$ cat src/rtl/memory_access_if.sv
// memory_access_if: single-outstanding req/ack data-memory bus between memory stage and data memory
`ifndef XLEN
`define XLEN 32
`endif
interface memory_access_if;
  logic             req;
  logic             we;
  logic [`XLEN-1:0] addr;
  logic [`XLEN-1:0] wdata;
  logic [3:0]       be;
  logic             ack;
  logic [`XLEN-1:0] rdata;
  modport master(output req, we, addr, wdata, be, input ack, rdata);
  modport slave(input req, we, addr, wdata, be, output ack, rdata);
endinterface

$ cat src/rtl/memory_access.sv
// memory_access: memory stage with req/ack data bus, byte-lane stores, extended loads and timeout abort.
// Optional MEM_MISALIGN_TRAP_EN: misaligned H/W accesses skip the bus and pulse or_misaligned.
`ifndef XLEN
`define XLEN 32
`endif
`ifndef XADDR
`define XADDR 5
`endif
`ifndef OPLEN
`define OPLEN 4
`endif
module memory_access #(
  parameter int WAIT_MAX = 255
) (
  input  logic              i_clk,
  input  logic              i_rst_n,
  input  logic [`OPLEN:0]   i_opcode,
  input  logic [`XADDR-1:0] i_rd_addr,
  input  logic [`XLEN-1:0]  i_alu_result,
  input  logic [`XLEN-1:0]  i_rs2_data,
  input  logic [2:0]        i_funct3,
  input  logic [`XLEN-1:0]  i_pc,
  output logic              o_stall,
  output logic [`XLEN-1:0]  ow_rd_mem,
  output logic [`XADDR-1:0] ow_rd_addr_mem,
  output logic              ow_rd_mem_wr_en,
  memory_access_if.master   dmem,
  output logic [`OPLEN:0]   or_opcode,
  output logic [`XADDR-1:0] or_rd_addr,
  output logic [`XLEN-1:0]  or_rd_data,
  output logic              or_rd_wr_en,
  output logic [`XLEN-1:0]  or_pc,
  output logic              or_bus_err
`ifdef MEM_MISALIGN_TRAP_EN
  ,
  output logic              or_misaligned
`endif
);
  localparam logic [`OPLEN:0] R_OP = 1, I_OP = 2, L_OP = 3, S_OP = 4, JAL_OP = 6, JALR_OP = 7,
                              LUI_OP = 8, AUIPC_OP = 9;
  typedef enum logic {IDLE, BUSY} state_t;
  state_t           state;
  logic [7:0]       cnt;
  logic [1:0]       a;
  logic             is_ld, is_st, is_jmp, mem_op, wr_rd, mis, start, done, abort, rec_clr, rec_ld;
  logic [3:0]       be_n;
  logic [`XLEN-1:0] wdata_n, ld_data, rd_data_n;
  logic [7:0]       lb;
  logic [15:0]      lh;
  assign a      = i_alu_result[1:0];
  assign is_ld  = i_opcode == L_OP;
  assign is_st  = i_opcode == S_OP;
  assign is_jmp = i_opcode == JAL_OP || i_opcode == JALR_OP;
  assign mem_op = is_ld || is_st;
  assign wr_rd  = is_ld || is_jmp || i_opcode inside {R_OP, I_OP, LUI_OP, AUIPC_OP};
`ifdef MEM_MISALIGN_TRAP_EN
  // funct3[1:0] gives the access size, so unsigned loads are judged like their signed forms
  assign mis = mem_op && (i_funct3[1:0] == 2'b00 ? 1'b0 : i_funct3[1:0] == 2'b01 ? a[0] : a != 2'b00);
`else
  assign mis = 1'b0;
`endif
  assign start   = state == IDLE && mem_op && !mis;
  assign done    = state == BUSY && dmem.ack;
  assign abort   = state == BUSY && !dmem.ack && cnt == 8'(WAIT_MAX - 1);
  assign rec_clr = start || abort;
  assign rec_ld  = (state == IDLE && !start) || done;
  assign o_stall = start || (state == BUSY && !dmem.ack && !abort);
  assign ow_rd_mem       = i_alu_result;
  assign ow_rd_addr_mem  = i_rd_addr;
  assign ow_rd_mem_wr_en = wr_rd && !is_ld && !is_jmp && i_rd_addr != '0;
  assign lb = dmem.rdata[{a, 3'b000} +: 8];
  assign lh = dmem.rdata[{a[1], 4'b0000} +: 16];
  always_comb begin
    be_n      = i_funct3 == 3'b000 ? 4'b0001 << a : i_funct3 == 3'b001 ? (a[1] ? 4'b1100 : 4'b0011) : 4'b1111;
    wdata_n   = i_funct3 == 3'b000 ? {4{i_rs2_data[7:0]}} : i_funct3 == 3'b001 ? {2{i_rs2_data[15:0]}} : i_rs2_data;
    ld_data   = i_funct3 == 3'b000 ? {{24{lb[7]}}, lb} :
                i_funct3 == 3'b001 ? {{16{lh[15]}}, lh} :
                i_funct3 == 3'b100 ? {24'b0, lb} :
                i_funct3 == 3'b101 ? {16'b0, lh} : dmem.rdata;
    rd_data_n = is_jmp ? i_pc + 32'd4 : (done && is_ld) ? ld_data : i_alu_result;
  end
  always_ff @(posedge i_clk)
    if (!i_rst_n) begin
      state       <= IDLE;
      cnt         <= '0;
      dmem.req    <= 1'b0;
      dmem.we     <= 1'b0;
      dmem.addr   <= '0;
      dmem.wdata  <= '0;
      dmem.be     <= '0;
      or_opcode   <= '0;
      or_rd_addr  <= '0;
      or_rd_data  <= '0;
      or_rd_wr_en <= 1'b0;
      or_pc       <= '0;
      or_bus_err  <= 1'b0;
`ifdef MEM_MISALIGN_TRAP_EN
      or_misaligned <= 1'b0;
`endif
    end else begin
      cnt        <= state == BUSY ? cnt + 8'd1 : 8'd0;
      or_bus_err <= abort;
`ifdef MEM_MISALIGN_TRAP_EN
      or_misaligned <= state == IDLE && mis;
`endif
      if (start) begin
        state      <= BUSY;
        dmem.req   <= 1'b1;
        dmem.we    <= is_st;
        dmem.addr  <= {i_alu_result[`XLEN-1:2], 2'b00};
        dmem.wdata <= wdata_n;
        dmem.be    <= be_n;
      end else if (done || abort) begin
        state    <= IDLE;
        dmem.req <= 1'b0;
      end
      if (rec_clr) begin
        or_opcode   <= '0;
        or_rd_addr  <= '0;
        or_rd_data  <= '0;
        or_rd_wr_en <= 1'b0;
        or_pc       <= '0;
      end else if (rec_ld) begin
        or_opcode   <= i_opcode;
        or_rd_addr  <= i_rd_addr;
        or_rd_data  <= rd_data_n;
        or_rd_wr_en <= wr_rd && !mis && i_rd_addr != '0;
        or_pc       <= i_pc;
      end
    end
endmodule

$ cat src/flat_wrapper.sv
// flat-port wrapper written by rule: the top's interface ports become plain ports
module memory_access_flat 
#(
  parameter int WAIT_MAX = 255
)
  (i_clk, i_rst_n, i_opcode, i_rd_addr, i_alu_result, i_rs2_data, i_funct3, i_pc, o_stall, ow_rd_mem, ow_rd_addr_mem, ow_rd_mem_wr_en, or_opcode, or_rd_addr, or_rd_data, or_rd_wr_en, or_pc, or_bus_err, dmem_req, dmem_we, dmem_addr, dmem_wdata, dmem_be, dmem_ack, dmem_rdata);
  memory_access_if dmem_i ();
  input  logic i_clk;
  input  logic i_rst_n;
  input  logic [`OPLEN:0] i_opcode;
  input  logic [`XADDR-1:0] i_rd_addr;
  input  logic [`XLEN-1:0] i_alu_result;
  input  logic [`XLEN-1:0] i_rs2_data;
  input  logic [2:0] i_funct3;
  input  logic [`XLEN-1:0] i_pc;
  output logic o_stall;
  output logic [`XLEN-1:0] ow_rd_mem;
  output logic [`XADDR-1:0] ow_rd_addr_mem;
  output logic ow_rd_mem_wr_en;
  output logic [`OPLEN:0] or_opcode;
  output logic [`XADDR-1:0] or_rd_addr;
  output logic [`XLEN-1:0] or_rd_data;
  output logic or_rd_wr_en;
  output logic [`XLEN-1:0] or_pc;
  output logic or_bus_err;
  output wire logic [$bits(dmem_i.req)-1:0] dmem_req;
  output wire logic [$bits(dmem_i.we)-1:0] dmem_we;
  output wire logic [$bits(dmem_i.addr)-1:0] dmem_addr;
  output wire logic [$bits(dmem_i.wdata)-1:0] dmem_wdata;
  output wire logic [$bits(dmem_i.be)-1:0] dmem_be;
  input wire logic [$bits(dmem_i.ack)-1:0] dmem_ack;
  input wire logic [$bits(dmem_i.rdata)-1:0] dmem_rdata;
  assign dmem_req = dmem_i.req;
  assign dmem_we = dmem_i.we;
  assign dmem_addr = dmem_i.addr;
  assign dmem_wdata = dmem_i.wdata;
  assign dmem_be = dmem_i.be;
  assign dmem_i.ack = dmem_ack;
  assign dmem_i.rdata = dmem_rdata;
  memory_access #(.WAIT_MAX(WAIT_MAX)) u_core (.i_clk(i_clk), .i_rst_n(i_rst_n), .i_opcode(i_opcode), .i_rd_addr(i_rd_addr), .i_alu_result(i_alu_result), .i_rs2_data(i_rs2_data), .i_funct3(i_funct3), .i_pc(i_pc), .o_stall(o_stall), .ow_rd_mem(ow_rd_mem), .ow_rd_addr_mem(ow_rd_addr_mem), .ow_rd_mem_wr_en(ow_rd_mem_wr_en), .dmem(dmem_i), .or_opcode(or_opcode), .or_rd_addr(or_rd_addr), .or_rd_data(or_rd_data), .or_rd_wr_en(or_rd_wr_en), .or_pc(or_pc), .or_bus_err(or_bus_err));
endmodule
$ cat config.mk
export PLATFORM = asap7
export DESIGN_NAME = memory_access_flat
export DESIGN_NICKNAME = d
export VERILOG_FILES = /design/src/rtl/memory_access_if.sv /design/src/rtl/memory_access.sv /design/src/flat_wrapper.sv
export SDC_FILE = /design/constraint.sdc
export NUM_CORES = 1
export LEC_CHECK = 0
export ABC_AREA = 1
export ABC_CLOCK_PERIOD_IN_PS = 580
export BUFFER_PORTS_ARGS = -buffer_cell BUFx2_ASAP7_75t_R
export CAP_MARGIN = 25
export CORE_MARGIN = 1
export CORE_UTILIZATION = 50
export CORNER = TC
export CTS_CLUSTER_SIZE = 24
export DETAILED_ROUTE_END_ITERATION = 12
export GPL_TIMING_DRIVEN = 0
export HOLD_SLACK_MARGIN = 3.0
export PLACE_DENSITY = 0.86
export SLEW_MARGIN = 20
export SYNTH_ARGS = -nofsm -noshare
export SYNTH_HDL_FRONTEND = slang
export SYNTH_SLANG_ARGS = --single-unit
$ cat constraint.sdc
# times in ps, capacitances in fF
create_clock -name i_clk -period 580 [get_ports i_clk]
set_clock_uncertainty 15 [all_clocks]
set_input_delay 87 -clock i_clk [delete_from_list [all_inputs] [get_ports i_clk]]
set_output_delay 87 -clock i_clk [all_outputs]
set_load 3 [all_outputs]
==> impl_metrics.csv, run 1 <==
group,metric,value,unit
place,gp_congestion,0.622,
synthesis,yosys_warnings,1,
layout,drive_above_1_share,43.7,%
flow_run,cap_violations,0,
grt,m2_usage,28.6,%
grt,first_global_vias,11000,
die,dieArea,360,sq um
setup_path,crit_path_cell_trace,"BUFx2 > INVx2 > NAND2x1 > NOR3x1 > NOR2x2 > AOI21x1 > BUFx6f > BUFx3 > AND2x2 > BUFx2",
setup_path,cpMostUsedCell,"BUFx2",
sta,setup_viol,0,
synthesis,synth_top_area_share,30.7,%
sta,max_slew_margin,73.7,%
setup_path,path_class,"input pin to output pin",
layout,post_layout_nonfiller_instances,1702,
clock_tree,cts_tree,"built",
grt,gr-usage-m3,24.5,%
hold_path,hp-class,"input pin to register",
grt,gr-max-usage-layer,"M2",
synthesis,synth_area_per_cell,0.118,sq um
layout,fill_cells,1472,
die,start_util,50.8,%
synthesis,async_flop_share,0,%
clock_tree,clockBufferDepth,2,
sta,tns,0,ps
setup_path,worstPathMaxFanout,10,
die,die_y,19.0,um
place,dp.cells,1670,
clock_tree,cts-root-buf,"BUFx4",
sta,min_period,449,ps
detailed_routing,vias,12100,
place,hpwl,3.24,mm
detailed_routing,drt-total-wl,3.91,mm
synthesis,syn_inst,1227,
clock_tree,path_clk_slew,20,ps
clock_tree,clk_latency,86,ps
detailed_routing,ant_nets,0,
setup_path,cp_data_required_time,478,ps
power,p_per_area,4890,nW/um^2
detailed_routing,drc,0,
grt,grt_start_max_net_pins,17,
setup_path,crit_path_start_kind,"input pin",
clock_tree,cts_sinks,152,
synthesis,synth-main-ff-cell,"DFFHQNx1",
grt,gr-total-overflow,0,
layout,fin_nets,1709,
sta,tightest_slew,84.1,ps
status,status,"finished clean",
synthesis,yosys-top-cells-count,"INVx1, OA21x2, DFFHQNx1",
sta,slew_viol_final,0,
power,ir_drop,2.00,mV
synthesis,syn_area,144,sq um
sta,rsz0062_at_grt,"false",
clock_tree,cts_hold_buf,0,
detailed_routing,drt_iter0_drc,196,
place,portBuffers,318,
synthesis,ys_top_cells_by_area,"DFFHQNx1, OA21x2, AOI21x1",
layout,antenna_cells,0,
synthesis,ys_seq_elements,152,
clock_tree,htreeDepth,4,
detailed_routing,wire_per_inst,2.30,um
die,rows,62,
synthesis,yosysSeqAreaShare,30.7,%
detailed_routing,vias_per_cell,7.11,
layout,area_growth,23.3,%
clock_tree,post-cts-setup-buffers,0,
synthesis,yosysTopAreaCell,"DFFHQNx1",
power,p_leak,155,nW
grt,grtUsageTotal,12.9,%
grt,use_m4,4.78,%
clock_tree,cts_made_buffers,17,
setup_path,cp-end-kind,"output pin",
die,coreArea,284,sq um
sta,max_freq,2230,MHz
setup_path,max_stage_delay,34,ps
sta,period_share,77.5,%
sta,hold_violations,0,
grt,grt_pass1_wl,5.84,mm
die,ioPinCount,329,
detailed_routing,drtPass1Iterations,3,
synthesis,ys_types,39,
die,fp.dieW,19.0,um
setup_path,cp_slowest_cell,"AOI21x1",
synthesis,synth_most_common_cell,"INVx1",
clock_tree,cts_resized,0,
setup_path,arrival,347,ps
-- final cells by class --
cell class              count  area [sq um]  share of cell area [%]
plain buffers             113          9.58                    5.39
clock buffers              19          3.92                    2.21
clock inverters            13          2.80                    1.57
inverters                 221          9.89                    5.56
multi-input cells         740          80.4                    45.2
flip-flops and latches    152          44.3                    24.9
well taps                 124          3.62                    2.03
tie cells                   2        0.0875                  0.0492
repair buffers            318          23.2                    13.0
-- registers in the layout (all words and copies together), names as in the netlist --
name and cells:
u_core.dmem.wdata 32, u_core.or_pc 32, u_core.or_rd_data 32, u_core.dmem.addr 30, u_core.cnt 8, u_core.or_opcode 5, u_core.or_rd_addr 5, u_core.dmem.be 4
u_core.dmem.req 1, u_core.dmem.we 1, u_core.or_bus_err 1, u_core.or_rd_wr_en 1
-- cells by family (layout without fill, tap and decap cells) --
family | after synthesis | in the layout | share of synthesized area [%]
AOI/OAI and AO/OA | 434 | 434 | 34.7
xor gates and xnor gates | 9 | 9 | 1.00
buffers and inverters | 334 | 684 | 13.5
DFF | 152 | 152 | 30.7
other | 1 | 2 | 0.0303
and+or+nand+nor | 297 | 297 | 20.0
-- where the power goes --
| group | internal, mW | total (mW) | switching (mW) |
|---|---|---|---|
| Sequential | 0.335 | 0.344 | 0.00887 |
| Combinational | 0.0890 | 0.217 | 0.128 |
| Clock | 0.157 | 0.308 | 0.150 |
| Total | 0.581 | 0.869 | 0.287 |
-- routing by layer --
metal	part of all wire, %	wire length (um)	up-vias
M1	-	-	4619
M2	35	1360	6315
M3	45	1760	950
M4	13	524	208
M5	6.8	264	2
M6	0	0	2
M7	0	0	-
-- per-stage QoR --
step	area (sq um)	hold WS (ps)	total power, mW	setup WS (ps)	utilization [%]
after floorplan	144	41.1	0.503	203	-
after global routing	178	4.14	0.889	121	62.6
final	178	8.73	0.869	131	62.6
after detailed placement	171	42.5	0.571	133	60.3
after global placement	171	42.8	0.569	136	60.3
after CTS	178	6.37	0.870	133	62.6
-- worst max-delay path: cells and delay by family --
family,cells,cell delay [ps]
compound gates,1,34
simple gates,4,97
buf+inv,5,125
-- final timing paths --
kind,start,end,slack (ps),depth (start not counted)
hold reg to reg,u_core.or_pc[22],u_core.or_pc[22],43,1
setup / recovery,i_opcode[3],o_stall,131,10
setup reg to reg,u_core.dmem.req,u_core.or_rd_data[18],259,9
hold / removal,i_pc[31],u_core.or_pc[31],9,3
-- layout by cell type, fill, tap and decap left out, types with 7 or more instances in the layout --
cell	count
NAND2x2	14
BUFx2	401
BUFx3	15
INVx1	214
OAI21x1	74
AND2x2	27
OA21x2	158
NAND2x1	82
AOI211x1	46
NAND3x1	12
BUFx10	16
AND4x1	16
DFFHQNx1	152
AOI21x1	97
AND3x1	28
NOR2x1	97
BUFx4f	7
AO21x1	47
(Power assumes the default switching activity.)
==> run 2, diff against run 1 <==
--- a/config.mk
+++ b/config.mk
@@ -5,8 +5,8 @@
 export SDC_FILE = /design/constraint.sdc
 export NUM_CORES = 1
 export LEC_CHECK = 0
-export ABC_AREA = 1
-export ABC_CLOCK_PERIOD_IN_PS = 580
+export ABC_AREA = 0
+export ABC_CLOCK_PERIOD_IN_PS = 450
 export BUFFER_PORTS_ARGS = -buffer_cell BUFx2_ASAP7_75t_R
 export CAP_MARGIN = 25
 export CORE_MARGIN = 1
@@ -16,7 +16,7 @@
 export DETAILED_ROUTE_END_ITERATION = 12
 export GPL_TIMING_DRIVEN = 0
 export HOLD_SLACK_MARGIN = 3.0
-export PLACE_DENSITY = 0.86
+export PLACE_DENSITY = 0.87
 export SLEW_MARGIN = 20
 export SYNTH_ARGS = -nofsm -noshare
 export SYNTH_HDL_FRONTEND = slang
==> constraint.sdc (replaced) <==
# times in ps, capacitances in fF
create_clock -name i_clk -period 450 [get_ports i_clk]
set_clock_uncertainty 15 [all_clocks]
set_input_delay 67.5 -clock i_clk [delete_from_list [all_inputs] [get_ports i_clk]]
set_output_delay 67.5 -clock i_clk [all_outputs]
set_load 3 [all_outputs]
==> run 2 against run 1 <==
Compared with the run above: combinational power increased by 20%; area after synthesis fell by 9.9%; utilization is 2.4 points higher; synthesized cell count shrank 11%; critical path depth down 5; first-iteration DRC count grew 46%; global-route usage grew 1.3 points; clock power is 31% higher; die area is 8.9% lower; largest power group unchanged.
==> impl_metrics.csv, run 2 <==
group,metric,value,unit
setup_path,crit_path_cell_trace,"OR2x2 > OR4x1 > OR4x1 > AND2x2 > BUFx2",
setup_path,worst-path-buf-inv,1,
power,p_total,1.10,mW
die,fp.dieW,18.1,um
grt,grt_start_max_net_pins,17,
layout,reg_top3,"u_core.dmem.wdata x32, u_core.or_pc x32, u_core.or_rd_data x32",
hold_path,hold_path_depth,2,
die,coreArea,255,sq um
setup_path,crit_family,"simple AND/OR/NAND/NOR gates",
setup_path,r2r_start,"u_core.dmem.req",
synthesis,yosysSeqAreaShare,34.1,%
synthesis,syn_area,130,sq um
power,power.internal,0.775,mW
sta,rsz0062_at_grt,"false",
detailed_routing,vias,12200,
setup_path,cpMostUsedCell,"OR4x1",
detailed_routing,drc,0,
grt,grt_pass1_wl,5.80,mm
detailed_routing,wire_per_inst,2.50,um
synthesis,async_flop_share,0,%
setup_path,path_class,"register to output pin",
layout,drive_above_1_share,56.0,%
layout,post_layout_nonfiller_instances,1599,
power,clkPwrFrac,36.6,%
grt,first_global_vias,10700,
detailed_routing,drtPass1Iterations,4,
synthesis,ys_seq_elements,152,
die,dieArea,328,sq um
synthesis,yosysTopAreaCell,"DFFHQNx1",
clock_tree,clk_latency,87,ps
setup_path,cp_data_required_time,368,ps
grt,gr-total-overflow,0,
sta,tns,0,ps
grt,grtUsageTotal,14.2,%
sta,max_freq,2330,MHz
layout,area_growth,27.9,%
sta,max_slew_margin,72.6,%
sta,setup_viol,0,
layout,layout_commonest_cell,"BUFx2",
setup_path,r2r_slack,97,ps
place,portBuffers,324,
grt,gr-usage-m3,26.5,%
grt,gr-max-usage-layer,"M2",
setup_path,cp_slowest_cell,"DFFHQNx1",
synthesis,syn_inst,1095,
clock_tree,cts_tree,"built",
hold_path,min_to,"u_core.dmem.addr[13]",
detailed_routing,ant_nets,0,
grt,use_m4,5.91,%
clock_tree,cts-root-buf,"BUFx4",
synthesis,synth_area_per_cell,0.119,sq um
setup_path,crit_path_start_kind,"register",
synthesis,yosys-top-cells-count,"INVx1, DFFHQNx1, OA211x2",
synthesis,ys_top_cells_by_area,"DFFHQNx1, OA211x2, BUFx2",
sta,min_period,430,ps
grt,m2_usage,32.0,%
flow_run,cap_violations,0,
setup_path,worstPathMaxFanout,5,
place,hpwl,3.20,mm
synthesis,synth_top_area_share,34.1,%
die,start_util,50.8,%
clock_tree,cts_sinks,152,
setup_path,cp-end-kind,"output pin",
power,netSwitchingPower,0.323,mW
layout,fin_nets,1612,
power,power_frac_comb,23.7,%
sta,period_share,95.5,%
power,p_leak,157,nW
hold_path,hp-start,"i_alu_result[13]",
place,dp.cells,1538,
clock_tree,cts_made_buffers,17,
sta,tightest_slew,87.6,ps
detailed_routing,drt_iter0_drc,286,
sta,slew_viol_final,0,
synthesis,yosys_warnings,1,
power,p_sw_share,29.4,%
detailed_routing,drt-total-wl,3.99,mm
power,p_per_area,6610,nW/um^2
setup_path,rr_worst_depth,7,
setup_path,arrival,347,ps
clock_tree,htreeDepth,4,
power,p_seq_share,39.7,%
clock_tree,clockBufferDepth,2,
synthesis,ys_types,39,
setup_path,reg2reg_to,"u_core.or_pc[24]",
layout,antenna_cells,0,
die,ioPinCount,329,
die,die_y,18.1,um
setup_path,max_stage_delay,70,ps
power,ir_drop,3.29,mV
status,status,"finished clean",
synthesis,synth_most_common_cell,"INVx1",
place,gp_congestion,0.625,
clock_tree,path_clk_slew,17,ps
die,rows,59,
layout,layout_common_cells,"BUFx2, INVx1, DFFHQNx1",
synthesis,synth-main-ff-cell,"DFFHQNx1",
hold_path,hp-class,"input pin to register",
layout,final_core_util,65.0,%
detailed_routing,vias_per_cell,7.62,
sta,hold_violations,0,
## run 2: per-layer routing
layer  routed length (um)  up-vias
M7                      0        -
M6                      5        0
M5                    270        2
M4                    668      277
M3                   1760     1233
M2                   1280     6206
M1                      -     4464
## run 2: cell type report
cell class                      count  area [sq um]
Clock inverter                     11          2.20
Tie cell                            2        0.0875
Buffer                            122          9.19
Tap cell                          118          3.44
Timing Repair Buffer              354          25.9
Inverter                          159          6.95
Clock buffer                       21          4.39
Fill cell                        1297          89.4
Sequential cell                   152          44.3
Multi-Input combinational cell    660          69.7
## run 2: power groups by stage
| stage | sequential, mW | clock, mW | combinational [mW] |
|---|---|---|---|
| global placement | 0.449 | 0 | 0.251 |
| global route | 0.437 | 0.413 | 0.269 |
| detailed placement | 0.450 | 0 | 0.253 |
| CTS | 0.437 | 0.401 | 0.256 |
| finish | 0.436 | 0.402 | 0.260 |
| floorplan | 0.449 | 0 | 0.168 |
## run 2: repair_timing
item | 4_1_cts | 5_1_grt
setup buffers | 2 | 1
endpoints found under the setup margin | 1 | 1
gates resized for setup | 3 | 0
gates cloned | 0 | 0
hold endpoints to repair | 10 | 17
hold buffers | 10 | 17
pin swaps | 3 | 1
## run 2: cells by family after synthesis
kind of cell | synth area share, %
AOI/OAI and AO/OA | 27.3
xor gates and xnor gates | 3.74
buffers and inverters | 12.5
DFF | 34.1
other | 0.0337
and+or+nand+nor | 22.3
## run 2: metrics by stage
step / hold WS [ps] / instance area, sq um / setup slack, ps
floorplan: 41.1 / 130 / 98.6
global placement: 43.1 / 157 / 15.0
detailed placement: 45.3 / 157 / 13.8
CTS: 3.25 / 165 / 1.63
global route: 3.06 / 166 / 13.6
finish: 6.09 / 166 / 20.0
## run 2: worst max-delay path by stage
| stage | endpoint | slack (ps) | cells after the start | startpoint |
|---|---|---|---|---|
| after floorplan | o_stall | 99 | 6 | i_opcode[3] |
| after global routing | o_stall | 14 | 5 | u_core.dmem.req |
| after global placement | o_stall | 15 | 8 | i_opcode[3] |
| after detailed placement | o_stall | 14 | 8 | i_opcode[3] |
| after CTS | o_stall | 2 | 6 | u_core.dmem.req |
| final | o_stall | 20 | 5 | u_core.dmem.req |
==> run 3, diff against run 2 <==
--- a/config.mk
+++ b/config.mk
@@ -6,7 +6,7 @@
 export NUM_CORES = 1
 export LEC_CHECK = 0
 export ABC_AREA = 0
-export ABC_CLOCK_PERIOD_IN_PS = 450
+export ABC_CLOCK_PERIOD_IN_PS = 510
 export BUFFER_PORTS_ARGS = -buffer_cell BUFx2_ASAP7_75t_R
 export CAP_MARGIN = 25
 export CORE_MARGIN = 1
==> constraint.sdc (replaced) <==
# times in ps, capacitances in fF
create_clock -name i_clk -period 510 [get_ports i_clk]
set_clock_uncertainty 15 [all_clocks]
set_input_delay 76.5 -clock i_clk [delete_from_list [all_inputs] [get_ports i_clk]]
set_output_delay 76.5 -clock i_clk [all_outputs]
set_load 3 [all_outputs]
==> run 3 against run 2 <==
Compared with the run above: flip-flop and latch count unchanged; via count shrank 1.4%; critical path depth grew 1; combinational power fell by 13%; critical path type unchanged; wire length shrank 1.0%; sequential power shrank 12%; setup slack better by 0.25 ps; power decreased by 12%; utilization down 0.99 points; register-to-register slack better by 64 ps; sequential share of layout area is 0.41 points higher.
==> impl_metrics.csv, run 3 (synthesis gave the netlist of run 2 again) <==
group,metric,value,unit
status,status,"finished clean",
grt,grtUsageTotal,14.1,%
sta,tns,0,ps
layout,reg_top3,"u_core.dmem.wdata x32, u_core.or_pc x32, u_core.or_rd_data x32",
setup_path,worstPathMaxFanout,10,
die,die_y,18.1,um
die,fp.dieW,18.1,um
layout,post_layout_nonfiller_instances,1570,
sta,min_period,490,ps
layout,drive_above_1_share,55.0,%
layout,fin_area,164,sq um
flow_run,cap_violations,0,
die,ioPinCount,329,
sta,max_slew_margin,73.1,%
sta,setup_viol,0,
detailed_routing,wire_per_inst,2.52,um
clock_tree,cts_hold_buf,0,
power,ir_drop,2.89,mV
die,coreArea,255,sq um
grt,first_global_vias,10700,
grt,gr-total-overflow,0,
detailed_routing,ant_nets,0,
hold_path,hp-class,"input pin to register",
clock_tree,cts_resized,0,
layout,area_growth,25.9,%
sta,period_share,96.0,%
place,post_dp_cell_area,157,sq um
layout,layout_common_cells,"BUFx2, INVx1, DFFHQNx1",
die,start_util,50.8,%
sta,hold_violations,0,
power,p_per_area,5900,nW/um^2
place,portBuffers,324,
power,p_seq_share,39.9,%
setup_path,cp-end-kind,"output pin",
layout,multi_input_area,69.3,sq um
clock_tree,cts-root-buf,"BUFx4",
detailed_routing,vias,12000,
layout,antenna_cells,0,
sta,rsz0062_at_grt,"false",
die,dieArea,328,sq um
power,clkPwrFrac,36.7,%
place,gp_congestion,0.625,
sta,slew_viol_final,0,
die,rows,59,
power,netSwitchingPower,0.283,mW
detailed_routing,drtPass1Iterations,4,
clock_tree,cts_made_buffers,17,
detailed_routing,drc,0,
power,power_frac_comb,23.4,%
layout,fin_nets,1583,
place,hpwl,3.20,mm
clock_tree,clk_latency,86,ps
grt,grt_pass1_wl,5.78,mm
sta,max_freq,2040,MHz
detailed_routing,vias_per_cell,7.65,
clock_tree,cts_tree,"built",
layout,final_core_util,64.0,%
setup_path,path_class,"register to output pin",
clock_tree,cts_sinks,152,
place,dp.cells,1538,
clock_tree,clockBufferDepth,2,
power,power.internal,0.681,mW
layout,fill_cells,1318,
sta,whs,9.75,ps
clock_tree,post-cts-setup-buffers,0,
clock_tree,path_clk_slew,18,ps
layout,regArea,44.3,sq um
setup_path,arrival,398,ps
clock_tree,htreeDepth,4,
power,p_leak,155,nW
sta,tightest_slew,86.2,ps
detailed_routing,drt-total-wl,3.95,mm
grt,grt_start_max_net_pins,17,
setup_path,cp_data_required_time,419,ps
power,p_sw_share,29.3,%
setup_path,crit_path_start_kind,"register",
layout,layout_commonest_cell,"BUFx2",
detailed_routing,drt_iter0_drc,286,
run 3: critical path, cell delays in order (launching register included):
cell and delay (ps):
DFFHQNx1 66, AND5x1 69, OR3x1 45, BUFx3 38, BUFx2 40, AND2x2 28
BUFx2 24
run 3: layout make-up:
| cell class | count | share of cell area [%] |
|---|---|---|
| multi-input cells | 660 | 42.4 |
| flip-flops and latches | 152 | 27.1 |
| repair buffers | 324 | 14.4 |
| plain buffers | 123 | 5.66 |
| inverters | 159 | 4.25 |
| clock buffers | 21 | 2.68 |
| well taps | 118 | 2.10 |
| clock inverters | 11 | 1.35 |
| tie cells | 2 | 0.0535 |
run 3: metal layers:
metal  wire length, um  part of all wire [%]  global-route usage (%)
M6                   0                     0                       0
M5                 267                   6.8                    5.38
M7                   0                     0                       0
M2                1270                    32                    31.9
M4                 673                    17                    5.91
M3                1750                    44                    26.4
run 3: final timing paths:
kind	from	endpoint	slack (ps)	cells after the start
worst max-delay path	u_core.dmem.req	o_stall	20	6
worst min register to register	u_core.or_rd_data[18]	u_core.or_rd_data[18]	46	1
worst min-delay path	i_rs2_data[3]	u_core.dmem.wdata[3]	10	2
worst max register to register	u_core.cnt[4]	u_core.or_pc[24]	161	7
run 3: metrics by stage:
stage	worst slack, ps	power (mW)
2_1_floorplan	141	0.545
3_3_place_gp	57.0	0.618
3_5_place_dp	55.8	0.620
4_1_cts	21.5	0.963
5_1_grt	7.90	0.983
6_report	20.3	0.964
run 3: power groups by stage:
stage,combinational (mW),clock (mW),sequential [mW]
after detailed placement,0.223,0,0.397
after global routing,0.233,0.365,0.385
final,0.226,0.354,0.385
after global placement,0.222,0,0.397
after CTS,0.224,0.353,0.385
after floorplan,0.149,0,0.396
